<file path="config.mk">
export PLATFORM = asap7
export DESIGN_NAME = alu_op_sequencer
export DESIGN_NICKNAME = d
export VERILOG_FILES = /design/src/rtl/alu_op_sequencer.sv
export SDC_FILE = /design/constraint.sdc
export NUM_CORES = 1
export LEC_CHECK = 0
export BUFFER_PORTS_ARGS = -buffer_cell BUFx4_ASAP7_75t_R
export CAP_MARGIN = 20
export CELL_PAD_IN_SITES_DETAIL_PLACEMENT = 0
export CELL_PAD_IN_SITES_GLOBAL_PLACEMENT = 1
export CORE_MARGIN = 1
export CORE_UTILIZATION = 41
export CORNER = BC
export CTS_BUF_LIST = BUFx8_ASAP7_75t_R
export DETAILED_ROUTE_END_ITERATION = 12
export PLACE_DENSITY = 0.77
export SLEW_MARGIN = 10
export SYNTH_ARGS = -nofsm -noshare
export SYNTH_HDL_FRONTEND = slang
export SYNTH_SLANG_ARGS = --single-unit
export TNS_END_PERCENT = 50
</file>
<file path="constraint.sdc">
# times in ps, capacitances in fF
create_clock -name clk -period 220 [get_ports clk]
set_clock_uncertainty 10 [all_clocks]
set_input_delay 11 -clock clk [delete_from_list [all_inputs] [get_ports clk]]
set_output_delay 11 -clock clk [all_outputs]
set_load 5 [all_outputs]
</file>
<file path="src/rtl/alu_op_sequencer.sv">
// Request queue and result collector around an external 3-bit ALU.
// Requests {a, b, sel} are buffered in a FIFO, the head entry drives the ALU,
// and the ALU output matching the head's select is captured into a
// valid/ready output register.
module alu_op_sequencer #(
    parameter int unsigned DEPTH = 4,
    parameter int unsigned CNT_W = 8
) (
    input  logic                       clk,
    input  logic                       rst_n,
    input  logic                       in_valid,
    output logic                       in_ready,
    input  logic [2:0]                 in_a,
    input  logic [2:0]                 in_b,
    input  logic [1:0]                 in_sel,
    output logic [2:0]                 alu_a,
    output logic [2:0]                 alu_b,
    output logic [1:0]                 alu_sel,
    input  logic [3:0]                 alu_sum,
    input  logic [3:0]                 alu_inv,
    input  logic [2:0]                 alu_sub,
    input  logic [5:0]                 alu_mul,
    output logic                       out_valid,
    input  logic                       out_ready,
    output logic [5:0]                 out_result,
    output logic [1:0]                 out_sel,
    output logic [$clog2(DEPTH):0]     fifo_count,
    output logic [CNT_W-1:0]           ops_done
);

    localparam int unsigned PTR_W = $clog2(DEPTH);
    localparam int unsigned CNT_FW = PTR_W + 1;

    typedef struct packed {
        logic [2:0] a;
        logic [2:0] b;
        logic [1:0] sel;
    } req_t;

    typedef enum logic [0:0] {
        OutEmpty,
        OutFull
    } out_state_e;

    req_t              mem_q [DEPTH];
    logic [PTR_W-1:0]  wr_ptr_q;
    logic [PTR_W-1:0]  rd_ptr_q;
    logic [CNT_FW-1:0] count_q;
    out_state_e        state_q;

    logic       fifo_empty;
    logic       push;
    logic       pop;
    logic       out_hs;
    req_t       head;
    req_t       in_req;
    logic [5:0] sel_result;

    // Readiness depends only on registered occupancy, never on a same-cycle pop.
    assign fifo_empty = (count_q == '0);
    assign in_ready   = (count_q < CNT_FW'(DEPTH));
    assign push       = in_valid && in_ready;
    assign pop        = !fifo_empty && ((state_q == OutEmpty) || out_ready);
    assign out_hs     = (state_q == OutFull) && out_ready;
    assign head       = mem_q[rd_ptr_q];
    assign in_req     = '{a: in_a, b: in_b, sel: in_sel};
    assign fifo_count = count_q;
    assign out_valid  = (state_q == OutFull);

    // Present the head entry to the ALU; zeros while the queue is empty.
    always_comb begin
        alu_a   = 3'd0;
        alu_b   = 3'd0;
        alu_sel = 2'd0;
        if (!fifo_empty) begin
            alu_a   = head.a;
            alu_b   = head.b;
            alu_sel = head.sel;
        end
    end

    // Pick the ALU bus named by the head select and zero-extend it.
    always_comb begin
        sel_result = 6'd0;
        unique case (head.sel)
            2'b00: sel_result = {2'b00, alu_sum};
            2'b01: sel_result = {2'b00, alu_inv};
            2'b10: sel_result = {3'b000, alu_sub};
            2'b11: sel_result = alu_mul;
            default: sel_result = 6'd0;
        endcase
    end

    // FIFO storage; contents are don't-care until written, so no reset.
    always_ff @(posedge clk) begin
        if (push) begin
            mem_q[wr_ptr_q] <= in_req;
        end
    end

    // FIFO pointers and occupancy; power-of-2 depth lets pointers wrap naturally.
    always_ff @(posedge clk or negedge rst_n) begin
        if (!rst_n) begin
            wr_ptr_q <= '0;
            rd_ptr_q <= '0;
            count_q  <= '0;
        end else begin
            if (push) begin
                wr_ptr_q <= wr_ptr_q + PTR_W'(1);
            end
            if (pop) begin
                rd_ptr_q <= rd_ptr_q + PTR_W'(1);
            end
            if (push && !pop) begin
                count_q <= count_q + CNT_FW'(1);
            end else if (!push && pop) begin
                count_q <= count_q - CNT_FW'(1);
            end
        end
    end

    // Output register FSM with captured result, select and handshake counter.
    always_ff @(posedge clk or negedge rst_n) begin
        if (!rst_n) begin
            state_q    <= OutEmpty;
            out_result <= 6'd0;
            out_sel    <= 2'd0;
            ops_done   <= '0;
        end else begin
            if (out_hs) begin
                ops_done <= ops_done + CNT_W'(1);
            end
            case (state_q)
                OutEmpty: begin
                    if (pop) begin
                        out_result <= sel_result;
                        out_sel    <= head.sel;
                        state_q    <= OutFull;
                    end
                end
                OutFull: begin
                    if (pop) begin
                        out_result <= sel_result;
                        out_sel    <= head.sel;
                    end else if (out_ready) begin
                        // Result and select hold their last values after the drop.
                        state_q <= OutEmpty;
                    end
                end
                default: state_q <= OutEmpty;
            endcase
        end
    end

endmodule
</file>
==> impl_metrics.py <==
metrics = {
    "status": {
        "status": "completed",
    },
    "grt": {
        "track_usage_pct": 6.60,
        "grt_max_degree": 25,
        "grt_overflow": 0,
        "grt_pass1_wl_um": 1210,
        "grt_pass1_vias": 2620,
    },
    "layout": {
        "drive_gt1_share_pct": 43.2,
        "final_core_util_pct": 54.8,
        "stdcell_area_um2": 52.6,
        "antenna_cells": 0,
        "final_common_cell": "BUFx4",
        "final_nets": 441,
        "syn2layout_area_growth_pct": 29.8,
        "mostFrequentLayoutCells": "BUFx4 (57), INVx1 (44), AO21x1 (34), DFFHQNx1 (32), NOR2x1 (25)",
    },
    "detailed_routing": {
        "viasPerCell": 5.81,
        "antenna_left": 0,
        "num_vias": 2810,
        "initialDrtViolationCount": 61,
        "dr.pass1.iters": 3,
        "routed_wl_um": 754,
        "drc": 0,
        "wl_per_cell_um": 1.56,
    },
    "die": {
        "dieArea_um2": 143,
        "design.core.area_um2": 96.1,
        "start_util_pct": 42.2,
        "placementRows": 36,
        "ios": 58,
        "die_w_um": 11.9,
        "die_y_um": 11.9,
    },
    "clock_tree": {
        "tritoncts": "done",
        "clk_pin_slew_worst_paths_ps": 15,
        "clock-root-buffer": "BUFx8",
        "cts.sinks": 56,
        "clock_path_buffers": 2,
        "numCtsBuffers": 5,
        "h-tree-depth": 2,
        "worst_skew_pair.late_latency_ps": 38,
    },
    "setup_path": {
        "worst_ep_required_time_ps": 199,
        "worst-setup-path-type": "register to output port",
        "ff2ff_path_depth": 7,
        "start_kind": "register",
        "path_max_fanout": 6,
        "crit_arrival_ps": 196,
        "endpoint_kind": "output port",
    },
    "placement": {
        "gp_congestion": 0.564,
        "pre_cts_ws_ps": 17.8,
        "hpwl_um": 557,
        "place_area_um2": 49.1,
        "port_buffers": 57,
    },
    "synth": {
        "synth_seq_cells": 56,
        "syn_area_per_cell_um2": 0.137,
        "yosysSeqAreaShare_pct": 45.5,
        "yosysTopAreaCellShare_pct": 23.0,
        "ys_warn_count": 1,
        "yosys-top-cells-area": "DFFHQNx1 (23%), DFFASRHQNx1 (22%), AO21x1 (7.3%)",
        "yosys.area.top_type": "DFFHQNx1",
        "syn_area_um2": 40.5,
        "synth_cells": 297,
        "ys_types": 32,
    },
    "timing": {
        "max_freq_mhz": 4600,
        "hold_viol_final": 0,
        "rsz0062_at_grt": "true",
        "fin_crit_ps": 217,
        "hold_slack_ps": 0.181,
        "fin_tns_setup_ps": 0,
        "fin_crit_sh_pct": 98.9,
        "slew_viol_final": 0,
        "worst_pin_slew_ps": 76.5,
        "finalSetupViolCount": 0,
        "maxSlewHeadroom_pct": 76.1,
        "finalWorstSetupSlack_ps": 2.52,
    },
    "worst_hold_path": {
        "min_path_type": "input port to async pin",
    },
    "power_and_ir_drop": {
        "power_density_mw_per_mm2": 51000,
        "leakage_nw": 30.4,
        "ir_worst_vdd_mv": 15.9,
    },
    "run": {
        "maxCapViolCount": 0,
    },
}
[worst max-delay path, stage by stage (launching register included)]
cell         delay (ps)
DFFASRHQNx1          44
BUFx3                19
NAND2x1               7
OA211x2              30
OR2x6                22
AND2x2               14
BUFx4                21
[through the flow]
stage          std cells  total power, mW
6_report             484             2.68
5_1_grt              484             2.78
4_1_cts              481             2.66
3_5_place_dp         447             2.40
3_3_place_gp         447             2.40
2_1_floorplan        320             2.09
[registers in the layout, summed over array words and instances (netlist names)]
signal and count:
mem_q 32, out_sel 2, wr_ptr_q 2, out_valid 1, ops_done 8, rd_ptr_q 2
fifo_count 3, out_result 6
[repair_timing]
action | CTS | global route
hold buffers | 23 | 0
gates cloned | 0 | 1
setup buffers | 3 | 2
pin swaps | 3 | 1
gates resized for setup | 2 | 3
setup endpoints to repair | 8 | 7
hold endpoints to repair | 62 | 0
[synth_stat cells, drive strengths merged]
library cell,number
INV,43
AO21,34
DFFHQN,32
NOR2,26
DFFASRHQN,24
NAND2,24
OA211,19
OA21,19
BUF,14
AND2,13
OR3,11
XNOR2,11
OR2,6
AND4,5
OAI21,5
AO211,3
AND3,1
AOI22,1
FA,1
NAND3,1
OR4,1
OR5,1
TIEHI,1
XOR2,1
[power by group]
group | switching, mW | leakage (nW) | internal, mW | total (mW)
registers | 0.147 | 7.81 | 0.725 | 0.872
clock network | 0.120 | 0.826 | 0.107 | 0.227
logic | 0.728 | 21.8 | 0.855 | 1.58
[metal layers]
| layer | routed length, um | vias up | GRT usage [%] |
|---|---|---|---|
| M7 | 0 | - | 0 |
| M6 | 0 | 0 | 0 |
| M5 | 29 | 0 | 1.97 |
| M4 | 66 | 28 | 2.30 |
| M3 | 348 | 138 | 13.1 |
| M2 | 309 | 1479 | 15.0 |
| M1 | - | 1165 | - |
[layout make-up]
cell class | instances | area, um2
clock inverters | 3 | 0.146
fillers | 518 | 43.4
clock buffers | 5 | 0.875
inverters | 43 | 1.91
multi-input cells | 183 | 18.8
flip-flops and latches | 56 | 18.4
tie cells | 24 | 1.05
repair buffers | 98 | 9.27
well taps | 72 | 2.10
[path summary, 6_finish.rpt]
check	startpoint	endpoint	slack [ps]
min in group clk	alu_mul[4]	out_result[4]	0.5
hold reg to reg	mem_q[1][1]	mem_q[1][1]	25
setup / recovery	rd_ptr_q[0]	alu_sel[0]	3
setup reg to reg	rd_ptr_q[0]	out_result[2]	18
hold / removal	rst_n	ops_done[5]	0.2
max in group asynchronous	rst_n	wr_ptr_q[0]	182
[kinds of logic (layout without fill, tap and decap cells)]
group,Yosys count,count (layout),share of synthesized area (%)
and+or+nand+nor,89,89,19.8
AOI/OAI and AO/OA,81,81,21.1
buffers and inverters,57,149,8.20
DFF,56,56,45.5
xor gates and xnor gates,12,12,4.78
adders and majority gates,1,1,0.503
other,1,24,0.108
No activity file was read; power rests on OpenSTA's default activity.
